[config.mk]
export PLATFORM = ihp-sg13g2
export DESIGN_NAME = s2a_src_flat
export DESIGN_NICKNAME = d
export VERILOG_FILES = /design/src/rtl/s2a_src_if.sv /design/src/rtl/s2a_src.sv /design/src/flat_wrapper.sv
export SDC_FILE = /design/constraint.sdc
export NUM_CORES = 1
export LEC_CHECK = 0
export BUFFER_PORTS_ARGS = -buffer_cell sg13g2_buf_2
export CAP_MARGIN = 25
export CORE_AREA = 17 17 80 83
export CTS_BUF_LIST = sg13g2_buf_2 sg13g2_buf_4 sg13g2_buf_8
export DETAILED_ROUTE_END_ITERATION = 16
export DIE_AREA = 0 0 97 100
export HOLD_SLACK_MARGIN = 0.12
export PLACE_DENSITY = 0.77
export SLEW_MARGIN = 20
export SYNTH_ARGS = -nofsm -noshare
export SYNTH_HDL_FRONTEND = slang
export SYNTH_SLANG_ARGS = --single-unit
[constraint.sdc]
create_clock -name clk -period 2.08 [get_ports clk]
set_clock_uncertainty 0.05 [all_clocks]
set_input_delay 0.104 -clock clk [delete_from_list [all_inputs] [get_ports clk]]
set_output_delay 0.104 -clock clk [all_outputs]
set_load 0.02 [all_outputs]
[src/rtl/s2a_src_if.sv]
// Stream-side and 4-phase channel signals of s2a_src.
// master is the s2a_src side; slave is the producer plus asynchronous consumer.
interface s2a_src_if #(
  parameter int unsigned N = 32'd1
);
  logic         in_valid;
  logic         in_ready;
  logic [N-1:0] in_data;
  logic         r_o;
  logic         a_o;
  logic [N-1:0] d_o;

  modport master (
    input  in_valid, in_data, a_o,
    output in_ready, r_o, d_o
  );

  modport slave (
    output in_valid, in_data, a_o,
    input  in_ready, r_o, d_o
  );
endinterface

[src/rtl/s2a_src.sv]
// Valid/ready stream to 4-phase bundled-data source: FIFO, setup timer before
// r_o, and a synchronised acknowledge driving a registered-output FSM.
module s2a_src #(
  parameter logic        Rpol  = 1'b0,
  parameter int unsigned N     = 32'd1,
  parameter int unsigned DEPTH = 32'd4,
  parameter int unsigned SETUP = 32'd2,
  parameter int unsigned SYNC  = 32'd2
) (
  input  logic                   clk,
  input  logic                   rst,
  s2a_src_if.master              bus,
  output logic [$clog2(DEPTH):0] count,
  output logic                   err
);
  localparam int AW = $clog2(DEPTH);
  localparam int CW = AW + 1;
  localparam int SW = $clog2(SETUP) + 1;

  typedef enum logic [1:0] {S_IDLE, S_SETUP, S_REQ, S_RTZ} state_t;

  state_t                  state;
  logic [DEPTH-1:0][N-1:0] mem;
  logic [AW-1:0]           wr_ptr, rd_ptr;
  logic [SW-1:0]           setup_cnt;
  logic [SYNC-1:0]         sync_q;
  logic                    push, pop, ack_act;

  assign bus.in_ready = !rst && (count != CW'(DEPTH));
  assign push         = bus.in_valid && bus.in_ready;
  assign pop          = (state == S_IDLE) && (count != '0);
  assign ack_act      = sync_q[SYNC-1] ^ Rpol;

  // Storage carries no reset; occupancy and pointers define what is valid.
  always_ff @(posedge clk) begin
    if (push) mem[wr_ptr] <= bus.in_data;
  end

  always_ff @(posedge clk) begin
    if (rst) begin
      wr_ptr <= '0;
      rd_ptr <= '0;
      count  <= '0;
    end else begin
      if (push) wr_ptr <= wr_ptr + AW'(1);
      if (pop)  rd_ptr <= rd_ptr + AW'(1);
      case ({push, pop})
        2'b10:   count <= count + CW'(1);
        2'b01:   count <= count - CW'(1);
        default: count <= count;
      endcase
    end
  end

  always_ff @(posedge clk) begin
    if (rst) sync_q <= {SYNC{Rpol}};
    else     sync_q <= {sync_q[SYNC-2:0], bus.a_o};
  end

  always_ff @(posedge clk) begin
    if (rst) begin
      state     <= S_IDLE;
      bus.r_o   <= Rpol;
      bus.d_o   <= '0;
      setup_cnt <= '0;
      err       <= 1'b0;
    end else begin
      // An acknowledge before any request is a consumer fault; flag only.
      if (ack_act && (state == S_IDLE || state == S_SETUP)) err <= 1'b1;
      case (state)
        S_IDLE: if (pop) begin
          bus.d_o   <= mem[rd_ptr];
          setup_cnt <= SW'(SETUP - 1);
          state     <= S_SETUP;
        end
        S_SETUP: if (setup_cnt == '0) begin
          bus.r_o <= ~Rpol;
          state   <= S_REQ;
        end else begin
          setup_cnt <= setup_cnt - SW'(1);
        end
        S_REQ: if (ack_act) begin
          bus.r_o <= Rpol;
          state   <= S_RTZ;
        end
        S_RTZ: if (!ack_act) state <= S_IDLE;
        default: state <= S_IDLE;
      endcase
    end
  end
endmodule
[src/flat_wrapper.sv]
// flat-port wrapper written by rule: the top's interface ports become plain ports
module s2a_src_flat 
#(
  parameter logic        Rpol  = 1'b0,
  parameter int unsigned N     = 32'd1,
  parameter int unsigned DEPTH = 32'd4,
  parameter int unsigned SETUP = 32'd2,
  parameter int unsigned SYNC  = 32'd2
)
  (clk, rst, count, err, bus_in_valid, bus_in_data, bus_a_o, bus_in_ready, bus_r_o, bus_d_o);
  s2a_src_if #(.N(N)) bus_i ();
  input  logic clk;
  input  logic rst;
  output logic [$clog2(DEPTH):0] count;
  output logic err;
  input wire logic [$bits(bus_i.in_valid)-1:0] bus_in_valid;
  input wire logic [$bits(bus_i.in_data)-1:0] bus_in_data;
  input wire logic [$bits(bus_i.a_o)-1:0] bus_a_o;
  output wire logic [$bits(bus_i.in_ready)-1:0] bus_in_ready;
  output wire logic [$bits(bus_i.r_o)-1:0] bus_r_o;
  output wire logic [$bits(bus_i.d_o)-1:0] bus_d_o;
  assign bus_i.in_valid = bus_in_valid;
  assign bus_i.in_data = bus_in_data;
  assign bus_i.a_o = bus_a_o;
  assign bus_in_ready = bus_i.in_ready;
  assign bus_r_o = bus_i.r_o;
  assign bus_d_o = bus_i.d_o;
  s2a_src #(.Rpol(Rpol), .N(N), .DEPTH(DEPTH), .SETUP(SETUP), .SYNC(SYNC)) u_core (.clk(clk), .rst(rst), .bus(bus_i), .count(count), .err(err));
endmodule
-- Yosys cells after proc, flatten, opt, wreduce, memory -nomap -nowiden
Index checks and enable logic that the tools add are counted.
W data, S select, Z words.
- add/sub/neg operators: 5
- $lt $le $gt $ge: 3
- equal/unequal tests: 11
- multiplexer cells: 16
- reductions and logical operators: 17
- operator list (cell ; number):
    $mux W2 ; 5
    $pmux W2 S4 ; 1
    $eq A2 B2 Y1 const B ; 3
    $lt A2 B3 Y1 const B ; 2
    $ne A2 B2 Y1 const B ; 3
    $pmux W3 S2 ; 1
    $reduce_and A3 Y1 ; 2
    $reduce_bool A2 Y1 ; 3
    $logic_and A1 B1 Y1 ; 5
    $add A2 B1 Y2 const B ; 2
    $bwmux W4 ; 1
    $eq A2 B1 Y1 const B ; 2
    $logic_not A2 Y1 ; 2
    $mux W1 ; 4
    $ne A2 B1 Y1 const B ; 2
    $pmux W2 S2 ; 1
    $reduce_and A4 Y1 ; 1
    $add A3 B1 Y3 const B ; 1
    $ne A3 B3 Y1 const B ; 1
    $reduce_bool A3 Y1 ; 1
    $sub A3 B1 Y3 const B ; 1
    $bmux W1 S2 ; 1
    $demux W1 S2 ; 1
    $ge A2 B1 Y1 const B ; 1
    5 further kinds ; 5
- register bits after elaboration: 20
- output and inout bits: 7
- word-level logic and storage cells: 65

-- Depth between registers and ports, before layout
Gate-level depths: netlist (run 1).
- depth after elaboration: 5
- gate-level depth with buffers: 6
- gate-level depth less buffers: 4

-- Worst setup path after synthesis (run 1)
No wires, ideal clock.
- kind: reg2reg
- from: register u_core.count[0]
- to: register u_core.mem[1] in the netlist's numbering
- data arrival time: 0.822 ns
- required time: 1.912 ns
- slack: 1.090 ns
- cell stages (with the launch flop): 6
- path through: dfrbpq_1 > buf_8 > nor2_1 > a21oi_2 > nand3b_1 > mux2_1
- cells in the longest elaborated chain, start to end: 3
- RTL lines (what ; line ; RTL):
    start, declared ; s2a_src.sv:13 ; output logic [$clog2(DEPTH):0] count,
    start signal, assigned ; s2a_src.sv:48 ; 2'b10: count <= count + CW'(1);
    start signal, assigned ; s2a_src.sv:49 ; 2'b01: count <= count - CW'(1);
    start signal, assigned ; s2a_src.sv:50 ; default: count <= count;
    $ne A3 B3 Y1 ; s2a_src.sv:29 ; assign bus.in_ready = !rst && (count != CW'(DEPTH));
    $logic_and A1 B1 Y1 ; s2a_src.sv:29 ;
    $logic_and A1 B1 Y1 ; s2a_src.sv:30 ; assign push = bus.in_valid && bus.in_ready;
    end signal, assigned by index ; s2a_src.sv:36 ; if (push) mem[wr_ptr] <= bus.in_data;
    end, declared ; s2a_src.sv:23 ; logic [DEPTH-1:0][N-1:0] mem;
Every way passes these cells.
A chain may end at the register's enable or synchronous reset.

-- Worst setup path in the final report (run 1)
- from: input port rst
- to: register u_core.mem[1] in the netlist's numbering
- cells in the longest elaborated chain, start to end: 3
- RTL lines (what ; line ; RTL):
    start, declared ; flat_wrapper.sv:13 ; input logic rst;
    $logic_not A1 Y1 ; s2a_src.sv:29 ;
    $logic_and A1 B1 Y1 ; s2a_src.sv:29 ;
    $logic_and A1 B1 Y1 ; s2a_src.sv:30 ;
Every way passes these cells.

==> results by group, run 1 <==
Synthesis
  – Yosys warning total: 1
  – Cells after synthesis: 101
  – Netlist cell types: 25
  – Synthesized flop and latch total: 20
  – Synth Cell Area: 0.00183 sq mm
  – Sequential share of the synthesized area: 53.5%
  – Avg Cell Area, Syn: 18.1 sq um

STA
  – Setup TNS: 0 ns
  – Pins over their fanout limit: 0
  – Final hold violation count: 0
  – Tcrit/Tclk final: 53.9%
  – Unrepaired setup endpoints after global routing: false
  – Max-slew headroom: 92.1%
  – Fmax: 892 MHz
  – Final Critical Period: 1.12 ns
  – Fin. max-slew vios: 0
  – Endpoints failing setup: 0
  – Worst slew pin tran: 0.199 ns

Flow run
  – Max_cap viols: 0

Placement
  – Routability congestion estimate: 0.455
  – PortBufs: 11
  – Final HPWL DP: 1970 um

Final layout
  – Share of layout cells above drive strength 1: 12.9%
  – Antenna diodes: 0
  – Fill count: 217
  – Area Growth Syn to Fin: 16.5%
  – Finished Core Util: 56.5%
  – Final Net Count: 147

Drt
  – Initial drt markers: 42
  – Vias/cell: 5.21
  – Post-DRT Antenna Nets: 0
  – Vias post-DR: 730
  – Drt drc: 0
  – Drt pass-1 iters: 4
  – Total wire length: 2560 um
  – Wire per inst: 18.3 um

Hold path
  – Hold Path Class: register to register
  – Hold Path Cell Cnt: 1

Worst setup path
  – Critical Path Start Type: primary input
  – Worst-path fanout max: 8
  – Critical path data required time: 2.11 ns
  – Worst setup EP type: register
  – WS Path Type: primary input to register
  – Crit path DAT: 1.15 ns
  – Worst r2r path cells: 5

Power
  – Leakage: 0.110 uW
  – P per Cell Area: 490 mW/mm^2
  – Peak VDD IR: 3020 uV

Floorplanning
  – Chip height: 100 um
  – Die width: 97 um
  – Core area: 0.00377 sq mm
  – Tap cells: 0
  – Die ar.: 0.00970 sq mm
  – Rows: 16
  – Initial core utilization: 48.5%
  – IO Pins: 12

CTS
  – CTS tree: done
  – Root Buffer: buf_2
  – CTS max path bufs: 2
  – Clock slew at the register clock pins of the worst setup and hold paths: 0.06 ns
  – Sink Count: 20
  – H-tree levels: 2
  – Clock Latency Late Sink: 0.19 ns
  – Post-CTS Setup Inserts: 0
  – TritonCTS Buffers: 5

GRT
  – GRT Overall Usage: 4.29%
  – Vias in the first global route: 724
  – Overflow after GRT: 0
  – Initial antenna violation count: 0
  – Global-route wire length before repair: 4300 um
  – Largest net degree at the start of global routing: 9

Status
  – Status: finished, final reports clean
[final timing paths]
| kind | slack [ns] | from | end |
|---|---|---|---|
| max | 0.96 | rst | u_core.mem[1]$_DFFE_PP_ |
| min | 0.22 | u_core.sync_q[0]$_SDFF_PP0_ | u_core.sync_q[1]$_SDFF_PP0_ |
| max reg2reg | 1.01 | u_core.count[0]$_SDFFE_PP0P_ | u_core.count[0]$_SDFFE_PP0P_ |
| min reg2reg | 0.22 | u_core.sync_q[0]$_SDFF_PP0_ | u_core.sync_q[1]$_SDFF_PP0_ |
[sequential cells by signal (all words and copies together) (netlist names)]
name,flops
u_core.bus.r_o,1
u_core.sync_q,2
u_core.setup_cnt,2
u_core.bus.d_o,1
u_core.state,2
u_core.count,3
u_core.mem,4
u_core.wr_ptr,2
u_core.err,1
u_core.rd_ptr,2
[cell type report]
| class | instances | area, sq um | share of cell area [%] |
|---|---|---|---|
| Sequential cell | 20 | 980 | 46.0 |
| Inverter | 4 | 21.8 | 1.02 |
| Clock buffer | 5 | 45.4 | 2.13 |
| Tie cell | 20 | 145 | 6.81 |
| Multi-Input combinational cell | 71 | 738 | 34.6 |
| Timing Repair Buffer | 20 | 201 | 9.45 |
[metal layers]
layer / up-vias / track usage [%] / wire [um]
Metal5: - / 0 / 0
Metal4: 0 / 0 / 7
Metal3: 3 / 6.34 / 1060
Metal2: 306 / 11.6 / 1500
Metal1: 421 / - / -
[cell usage after synthesis]
master | n | share of area [%]
dfrbpq_1 | 20 | 54
a21oi_1 | 13 | 6.4
nor2_1 | 10 | 4.0
o21ai_1 | 8 | 4.0
nand2_1 | 7 | 2.8
mux2_1 | 5 | 5.0
inv_1 | 4 | 1.2
nor2b_1 | 4 | 2.0
nand2b_1 | 3 | 1.5
nor3_1 | 3 | 1.5
xnor2_1 | 3 | 2.4
and2_1 | 2 | 0.99
buf_4 | 2 | 1.6
buf_8 | 2 | 2.6
nand3_1 | 2 | 0.99
nand3b_1 | 2 | 1.4
nor4_1 | 2 | 1.2
or2_1 | 2 | 0.99
a21oi_2 | 1 | 0.79
a221oi_1 | 1 | 0.79
and4_1 | 1 | 0.79
buf_1 | 1 | 0.40
mux4_1 | 1 | 2.1
nor3_2 | 1 | 0.89
tiehi | 1 | 0.40
[power breakdown]
group / internal [uW] / switching (uW)
clock network: 47.8 / 77.7
registers: 626 / 45.0
logic: 115 / 133
total: 789 / 256
[through the flow]
stage                     setup WS, ns  instance area (sq um)  std cells  power (uW)  hold slack (ns)
after detailed placement          1.03                   2020        131         923            0.209
after global placement            1.06                   2020        131         912            0.203
after global routing             0.887                   2130        140        1100            0.238
final                            0.959                   2130        140        1040            0.221
after CTS                        0.958                   2130        140        1050            0.226
after floorplan                   1.09                   1970        120         885            0.144
[cells in the final DEF (no fill, tap or decap)]
| cell type | Yosys | layout |
|---|---|---|
| dfrbpq_1 | 20 | 20 |
| tiehi | 1 | 20 |
| buf_2 | 0 | 16 |
| a21oi_1 | 13 | 13 |
| nor2_1 | 10 | 10 |
| o21ai_1 | 8 | 8 |
| nand2_1 | 7 | 7 |
| mux2_1 | 5 | 5 |
| buf_1 | 1 | 5 |
| nor2b_1 | 4 | 4 |
| inv_1 | 4 | 4 |
| dlygate4sd3_1 | 0 | 4 |
| nor3_1 | 3 | 3 |
| xnor2_1 | 3 | 3 |
| nand2b_1 | 3 | 3 |
| or2_1 | 2 | 2 |
| and2_1 | 2 | 2 |
| nand3b_1 | 2 | 2 |
| nor4_1 | 2 | 2 |
| nand3_1 | 2 | 2 |
| nor3_2 | 1 | 1 |
| a21oi_2 | 1 | 1 |
| and4_1 | 1 | 1 |
| mux4_1 | 1 | 1 |
| a221oi_1 | 1 | 1 |
[worst max-delay path, cell delays in order]
cell	delay [ns]
dlygate4sd3_1	0.36
buf_2	0.10
nand2b_1	0.10
a21oi_2	0.16
nand3b_1	0.16
mux2_1	0.16
[cells by family (layout without fill, tap and decap cells)]
logic type,after synthesis,count (layout),synth area share (%)
AND/OR/NAND/NOR,39,39,18.9
AO/OA/AOI/OAI,23,23,12.0
flip-flops,20,20,53.5
buffers and inverters,9,29,5.75
multiplexers,6,6,7.04
XOR/XNOR,3,3,2.38
other,1,20,0.396
[what timing repair did]
action	in CTS	in global routing
hold buffers	4	0
resized for setup	0	0
endpoints found under the hold margin	9	0
Power figures use the tool's default switching activity.
==> inputs of run 2 (changes only) <==
- ABC_AREA: default -> 1
- PLACE_DENSITY: 0.77 -> 0.76
- clock period: 2.08 -> 1.1 ns (I/O delays scaled with it)
==> run 2 against run 1 <==
  * Worst setup slack got worse by 0.90 ns
  * Flip-flop and latch count unchanged
  * Area after synthesis decreased by 0.79%
  * Clock-buffer cell count unchanged
  * Synthesized cell count increased by 18%
  * Via count increased by 15%
  * Power increased by 120%
  * Critical path depth increased by 4
  * Die area unchanged
  * Clock power increased by 84%
  * Sequential power increased by 100%
  * Critical endpoint is now u_core.count[2]$_SDFFE_PP0P_
==> results by group, run 2 <==
CTS
  – CTS max path bufs: 2 (unchanged)
  – Root Buffer: buf_2
  – Clock Latency Late Sink: 0.19 ns (about the same)
  – TritonCTS Buffers: 5 (unchanged)
  – Sink Count: 20 (unchanged)
  – CTS tree: done
  – Clock slew at the register clock pins of the worst setup and hold paths: 0.06 ns (about the same)
  – H-tree levels: 2 (unchanged)

Power
  – P per Cell Area: 1060 mW/mm^2 (+120%)
  – Peak VDD IR: 6660 uV (+120%)
  – Gate power share: 32.9% (+9.1 points)
  – Power Internal: 1680 uW (+110%)
  – Leakage: 0.108 uW (-2.0%)
  – Psw: 671 uW (+160%)
  – Net Sw Frac: 28.5% (+4.0 points)
  – Clock Power Share: 9.9% (-2.1 points)
  – Part of the power in registers: 57.3% (-6.9 points)

STA
  – Final Critical Period: 1.04 ns
  – Worst slew pin tran: 0.158 ns (-0.0408 ns)
  – Fin. max-slew vios: 0 (unchanged)
  – Unrepaired setup endpoints after global routing: false
  – Max-slew headroom: 93.7% (+1.6 points)
  – Fmax: 961 MHz
  – Final worst-path setup slack: 0.0599 ns (-0.899 ns)
  – Hold_ws: 0.207 ns (-0.0141 ns)
  – Tcrit/Tclk final: 94.6%
  – Endpoints failing setup: 0 (unchanged)
  – Final hold violation count: 0 (unchanged)
  – Pins over their fanout limit: 0 (unchanged)
  – Setup TNS: 0 ns (unchanged)

Final layout
  – Commonest non-fill, non-tap cell in the layout: tiehi
  – Largest register FFs: 4 (unchanged)
  – Most frequent cells in the layout: tiehi, nand2_1, dfrbpq_1
  – Antenna diodes: 0 (unchanged)
  – Post-layout instance area: 0.00223 sq mm (+4.5%)
  – Final Net Count: 173 (+18%)
  – Area Growth Syn to Fin: 22.7%
  – Share of layout cells above drive strength 1: 18.7% (+5.8 points)
  – Finished Core Util: 59.0% (+2.5 points)
  – Biggest register: u_core.mem
  – Biggest regs: u_core.mem (4), u_core.count (3)

Worst setup path
  – Worst r2r path cells: 8 (+3)
  – Worst-path fanout max: 6 (-2)
  – CP startpoint: rst
  – Critical path endpoint: u_core.count[2]$_SDFFE_PP0P_
  – Critical Path Start Type: primary input
  – Worst R2R Setup Slack: 0.10 ns (-0.91 ns)
  – Worst setup EP type: register
  – WS Path Type: primary input to register
  – Crit path DAT: 1.06 ns (-0.09 ns)
  – Reg-to-reg startpoint: u_core.count[1]$_SDFFE_PP0P_
  – Critical path data required time: 1.12 ns (-0.99 ns)
  – R2r endpoint: u_core.count[2]$_SDFFE_PP0P_

Drt
  – Vias post-DR: 837 (+15%)
  – Post-DRT Antenna Nets: 0 (unchanged)
  – Total wire length: 2690 um (+5.1%)
  – Drt pass-1 iters: 4 (unchanged)
  – Initial drt markers: 41 (-2.4%)
  – Vias/cell: 5.04 (-3.3%)
  – Drt drc: 0 (unchanged)
  – Wire per inst: 16.2 um (-11%)

GRT
  – Vias in the first global route: 828 (+14%)
  – Initial antenna violation count: 0 (unchanged)
  – Overflow after GRT: 0 (unchanged)
  – GRT Overall Usage: 4.56% (+0.27 points)
  – Largest net degree at the start of global routing: 9 (unchanged)
  – Global-route wire length before repair: 4600 um (+7.0%)

Synthesis
  – Post-synth top flop: dfrbpq_1
  – Cells after synthesis: 119 (+18%)
  – Netlist cell types: 22 (-12%)
  – Yosys warning total: 1 (unchanged)
  – Avg Cell Area, Syn: 15.3 sq um (-16%)
  – Synth top cells by count: dfrbpq_1, nand2_1, inv_1, a21oi_1, nor2_1
  – Area share of the largest cell type after synthesis: 53.9% (+0.43 points)
  – Synthesized flop and latch total: 20 (unchanged)
  – Largest cells by area after synthesis: dfrbpq_1, nand2_1, a21oi_1
  – Synth Cell Area: 0.00182 sq mm (-0.79%)
  – Yosys top cell by area: dfrbpq_1
  – Sequential share of the synthesized area: 53.9% (+0.43 points)
  – Count leader, synth: dfrbpq_1

Placement
  – PortBufs: 11 (unchanged)
  – Pre-CTS WS: -0.00231 ns (-1.03 ns)
  – DP Area: 0.00208 sq mm (+2.7%)
  – Routability congestion estimate: 0.455 (about the same)
  – Final HPWL DP: 2050 um (+4.2%)

Floorplanning
  – IO Pins: 12 (unchanged)
  – Core area: 0.00377 sq mm (unchanged)
  – Die width: 97 um (unchanged)
  – Initial core utilization: 48.1% (-0.38 points)
  – Die ar.: 0.00970 sq mm (unchanged)
  – Rows: 16 (unchanged)
  – Chip height: 100 um (unchanged)
  – Tap cells: 0 (unchanged)

Hold path
  – Hold Path Class: primary input to register

Flow run
  – Max_cap viols: 0 (unchanged)

Status
  – Status: finished, final reports clean
[run 2: changes by cell type in the layout (fill, tap and decap cells not counted), moves of 3 or more]
cell,delta
dfrbpq_1,-3
inv_2,+3
mux2_1,-4
nand2_1,+10
nand2_2,+3
nor3_1,+3
buf_1,+4
nand3_1,+6
dfrbpq_2,+3
inv_1,+11
[run 2: metal layers]
layer | global-route usage (%) | part of all wire, % | wire [um]
Metal3 | 7.41 | 44 | 1190
Metal5 | 0 | 0 | 0
Metal2 | 11.4 | 53 | 1420
Metal4 | 0 | 3.0 | 81
[run 2: cell type report]
cell class,instances,area [sq um]
Tie cell,20,145
Clock buffer,5,45.4
Multi-Input combinational cell,78,702
Fill cell,201,1550
Sequential cell,20,985
Inverter,19,122
Timing Repair Buffer,24,229
[run 2: worst min-delay path by stage]
stage	to	depth (start not counted)	start	slack, ns
floorplan	u_core.count[1]$_SDFFE_PP0P_	1	rst	0.06
global placement	u_core.sync_q[0]$_SDFF_PP0_	2	bus_a_o	0.16
detailed placement	u_core.sync_q[0]$_SDFF_PP0_	2	bus_a_o	0.16
CTS	u_core.wr_ptr[0]$_SDFFE_PP0P_	5	bus_in_valid	0.19
global route	u_core.wr_ptr[0]$_SDFFE_PP0P_	6	bus_in_valid	0.22
finish	u_core.wr_ptr[0]$_SDFFE_PP0P_	6	bus_in_valid	0.21
[run 2: what timing repair did]
| item | CTS | global route |
|---|---|---|
| setup buffers | 1 | 5 |
| hold buffers | 3 | 0 |
| setup endpoints to repair | 4 | 6 |
| endpoints found under the hold margin | 7 | 0 |
| resized for setup | 2 | 2 |
| pin swaps | 0 | 2 |
[run 2: critical path, stage by stage]
cell and delay [ns]:
dlygate4sd3_1 0.36, buf_2 0.11, inv_8 0.03, nand3_1 0.09, buf_4 0.11, nor2b_2 0.09, nand2_2 0.07, nand3_1 0.05
nand2_1 0.05, nor2b_1 0.05
[run 2: kinds of logic after synthesis]
kind of cell	synth area share [%]
and+or+nand+nor	25.9
AOI/OAI and AO/OA	10.2
DFF	53.9
buffers and inverters	6.99
xor gates and xnor gates	1.60
muxes	0.999
other	0.400
[run 2: stage by stage]
| step | power [uW] | cells |
|---|---|---|
| 2_1_floorplan | 1870 | 138 |
| 3_3_place_gp | 2030 | 152 |
| 3_5_place_dp | 2060 | 152 |
| 4_1_cts | 2310 | 161 |
| 5_1_grt | 2520 | 166 |
| 6_report | 2350 | 166 |
[run 2: power by group through the flow]
stage          Combinational [uW]  Clock, uW  Sequential, uW
6_report                      772        232            1350
5_1_grt                       870        283            1360
4_1_cts                       722        246            1340
3_5_place_dp                  703          0            1350
3_3_place_gp                  679          0            1350
2_1_floorplan                 494          0            1370
==> inputs of run 3 (changes only) <==
- PLACE_DENSITY: 0.76 -> 0.72
==> run 3 against run 2 <==
  * Wire length up 0.59%
  * Fmax increased by 2.2%
  * Final area is 0.24% lower
  * Flip-flop and latch count stayed put
==> results by group, run 3 (synthesized netlist as in run 2, its figures left out) <==
Floorplanning
  – IO Pins: 12 (unchanged)
  – Tap cells: 0 (unchanged)
  – Rows: 16 (unchanged)
  – Core area: 0.00377 sq mm (unchanged)
  – Die width: 97 um (unchanged)
  – Die ar.: 0.00970 sq mm (unchanged)
  – Initial core utilization: 48.1% (unchanged)
  – Chip height: 100 um (unchanged)

Final layout
  – Most frequent cells in the layout: tiehi, dfrbpq_1, nand2_1, buf_2, inv_1
  – Share of layout cells above drive strength 1: 18.8% (+0.11 points)
  – Biggest register: u_core.mem
  – Finished Core Util: 58.9% (-0.14 points)
  – Biggest regs: u_core.mem (4), u_core.count (3)
  – Antenna diodes: 0 (unchanged)
  – Commonest non-fill, non-tap cell in the layout: tiehi
  – Largest register FFs: 4 (unchanged)
  – Area Growth Syn to Fin: 22.4%
  – Final Net Count: 172 (-0.58%)

Worst setup path
  – CP max-delay cell: dlygate4sd3_1
  – Top delay family on crit path: buffers and inverters
  – WS Path Type: primary input to register
  – Crit path DAT: 1.04 ns (-0.02 ns)
  – Worst setup EP type: register
  – Worst-path fanout max: 6 (unchanged)
  – Critical path data required time: 1.12 ns (about the same)
  – Critical Path Start Type: primary input
  – Levels on crit path: 9 (-1)
  – Critical path cell sequence: dlygate4sd3_1 > buf_2 > inv_8 > nand3_1 > buf_4 > nor2b_2 > buf_1 > o21ai_1 > a21oi_1
  – Crit path buf inv count: 5 (+1)
  – Worst r2r path cells: 8 (unchanged)
  – CP peak stage delay: 0.36 ns (about the same)

Drt
  – Total wire length: 2710 um (+0.59%)
  – Post-DRT Antenna Nets: 0 (unchanged)
  – Drt pass-1 iters: 4 (unchanged)
  – Wire per inst: 16.4 um (+1.2%)
  – Drt drc: 0 (unchanged)
  – Initial drt markers: 74 (+80%)
  – Vias post-DR: 841 (+0.48%)
  – Vias/cell: 5.10 (+1.1%)

STA
  – Endpoints failing setup: 0 (unchanged)
  – Fin. max-slew vios: 0 (unchanged)
  – Max-slew headroom: 93.6% (about the same)
  – Final hold violation count: 0 (unchanged)
  – Setup TNS: 0 ns (unchanged)
  – Pins over their fanout limit: 0 (unchanged)
  – Final Critical Period: 1.02 ns (-0.0227 ns)
  – Unrepaired setup endpoints after global routing: true
  – Worst slew pin tran: 0.160 ns (+0.00177 ns)
  – Fmax: 983 MHz (+2.2%)
  – Tcrit/Tclk final: 92.5% (-2.1 points)

Flow run
  – Max_cap viols: 0 (unchanged)

GRT
  – Initial antenna violation count: 0 (unchanged)
  – Global-route wire length before repair: 4700 um (+2.2%)
  – Largest net degree at the start of global routing: 9 (unchanged)
  – GRT Overall Usage: 4.66% (+0.10 points)
  – Vias in the first global route: 827 (-0.12%)
  – Overflow after GRT: 0 (unchanged)

Power
  – Leakage: 0.107 uW (-0.84%)
  – P per Cell Area: 1050 mW/mm^2 (about the same)
  – Peak VDD IR: 7980 uV (+20%)

CTS
  – H-tree levels: 2 (unchanged)
  – CTS tree: done
  – TritonCTS Buffers: 5 (unchanged)
  – Clock Latency Late Sink: 0.20 ns (about the same)
  – CTS max path bufs: 2 (unchanged)
  – Root Buffer: buf_2
  – Sink Count: 20 (unchanged)
  – Clock slew at the register clock pins of the worst setup and hold paths: 0.06 ns (about the same)

Placement
  – Routability congestion estimate: 0.451 (-0.84%)
  – PortBufs: 11 (unchanged)
  – Final HPWL DP: 2090 um (+2.1%)

Hold path
  – Hold Path Cell Cnt: 5 (-1)
  – Hold Path Class: primary input to register

Status
  – Status: finished, final reports clean
[run 3: changes by cell type in the layout (fill, tap and decap cells not counted), sizes merged]
cell,before,now
buf,26,25
[run 3: worst reg2reg max path: cells and delay by family (launching register included)]
kind                   cells  stage delay (ns)
DFF                        1             0.22
and+or+nand+nor            6             0.46
buffers and inverters      2             0.14
[run 3: layout make-up]
type | instances | area [sq um]
Fill cell | 203 | 1550
Sequential cell | 20 | 983
Multi-Input combinational cell | 78 | 706
Timing Repair Buffer | 23 | 221
Tie cell | 20 | 145
Inverter | 19 | 122
Clock buffer | 5 | 45.4
[run 3: path summary, 6_finish.rpt]
kind | from | to | slack [ns]
setup / recovery | rst | u_core.count[1]$_SDFFE_PP0P_ | 0.08
hold / removal | bus_in_valid | u_core.wr_ptr[1]$_SDFFE_PP0P_ | 0.20
hold reg to reg | u_core.sync_q[0]$_SDFF_PP0_ | u_core.sync_q[1]$_SDFF_PP0_ | 0.22
setup reg to reg | u_core.state[0]$_SDFFE_PP0P_ | u_core.count[2]$_SDFFE_PP0P_ | 0.11
[run 3: power breakdown]
group / internal [uW] / switching (uW)
combinational: 334 / 425
clock: 90.3 / 148
sequential: 1250 / 94.7
total: 1680 / 667
[run 3: per-stage QoR]
stage | cell area, sq um | hold WS, ns | power [uW] | worst slack, ns | std cells
6_report | 2220 | 0.203 | 2340 | 0.0826 | 165
3_3_place_gp | 2080 | 0.158 | 2030 | 0.0670 | 152
5_1_grt | 2220 | 0.206 | 2510 | -0.00215 | 165
2_1_floorplan | 1950 | 0.0577 | 1870 | 0.0385 | 138
4_1_cts | 2170 | 0.219 | 2310 | 0.0212 | 160
3_5_place_dp | 2080 | 0.160 | 2060 | 0.0210 | 152
[run 3: routing by layer]
metal / global-route usage [%] / wire [um] / up-vias
Metal1: - / - / 471
Metal2: 13.3 / 1480 / 350
Metal3: 6.38 / 1140 / 20
Metal4: 0 / 92 / 0
Metal5: 0 / 0 / -
[run 3: repair_timing]
item	CTS	global route
hold buffers	3	0
setup buffers	0	6
pin swaps	0	1
gates resized for setup	1	3
setup endpoints to repair	1	8
endpoints found under the hold margin	7	0
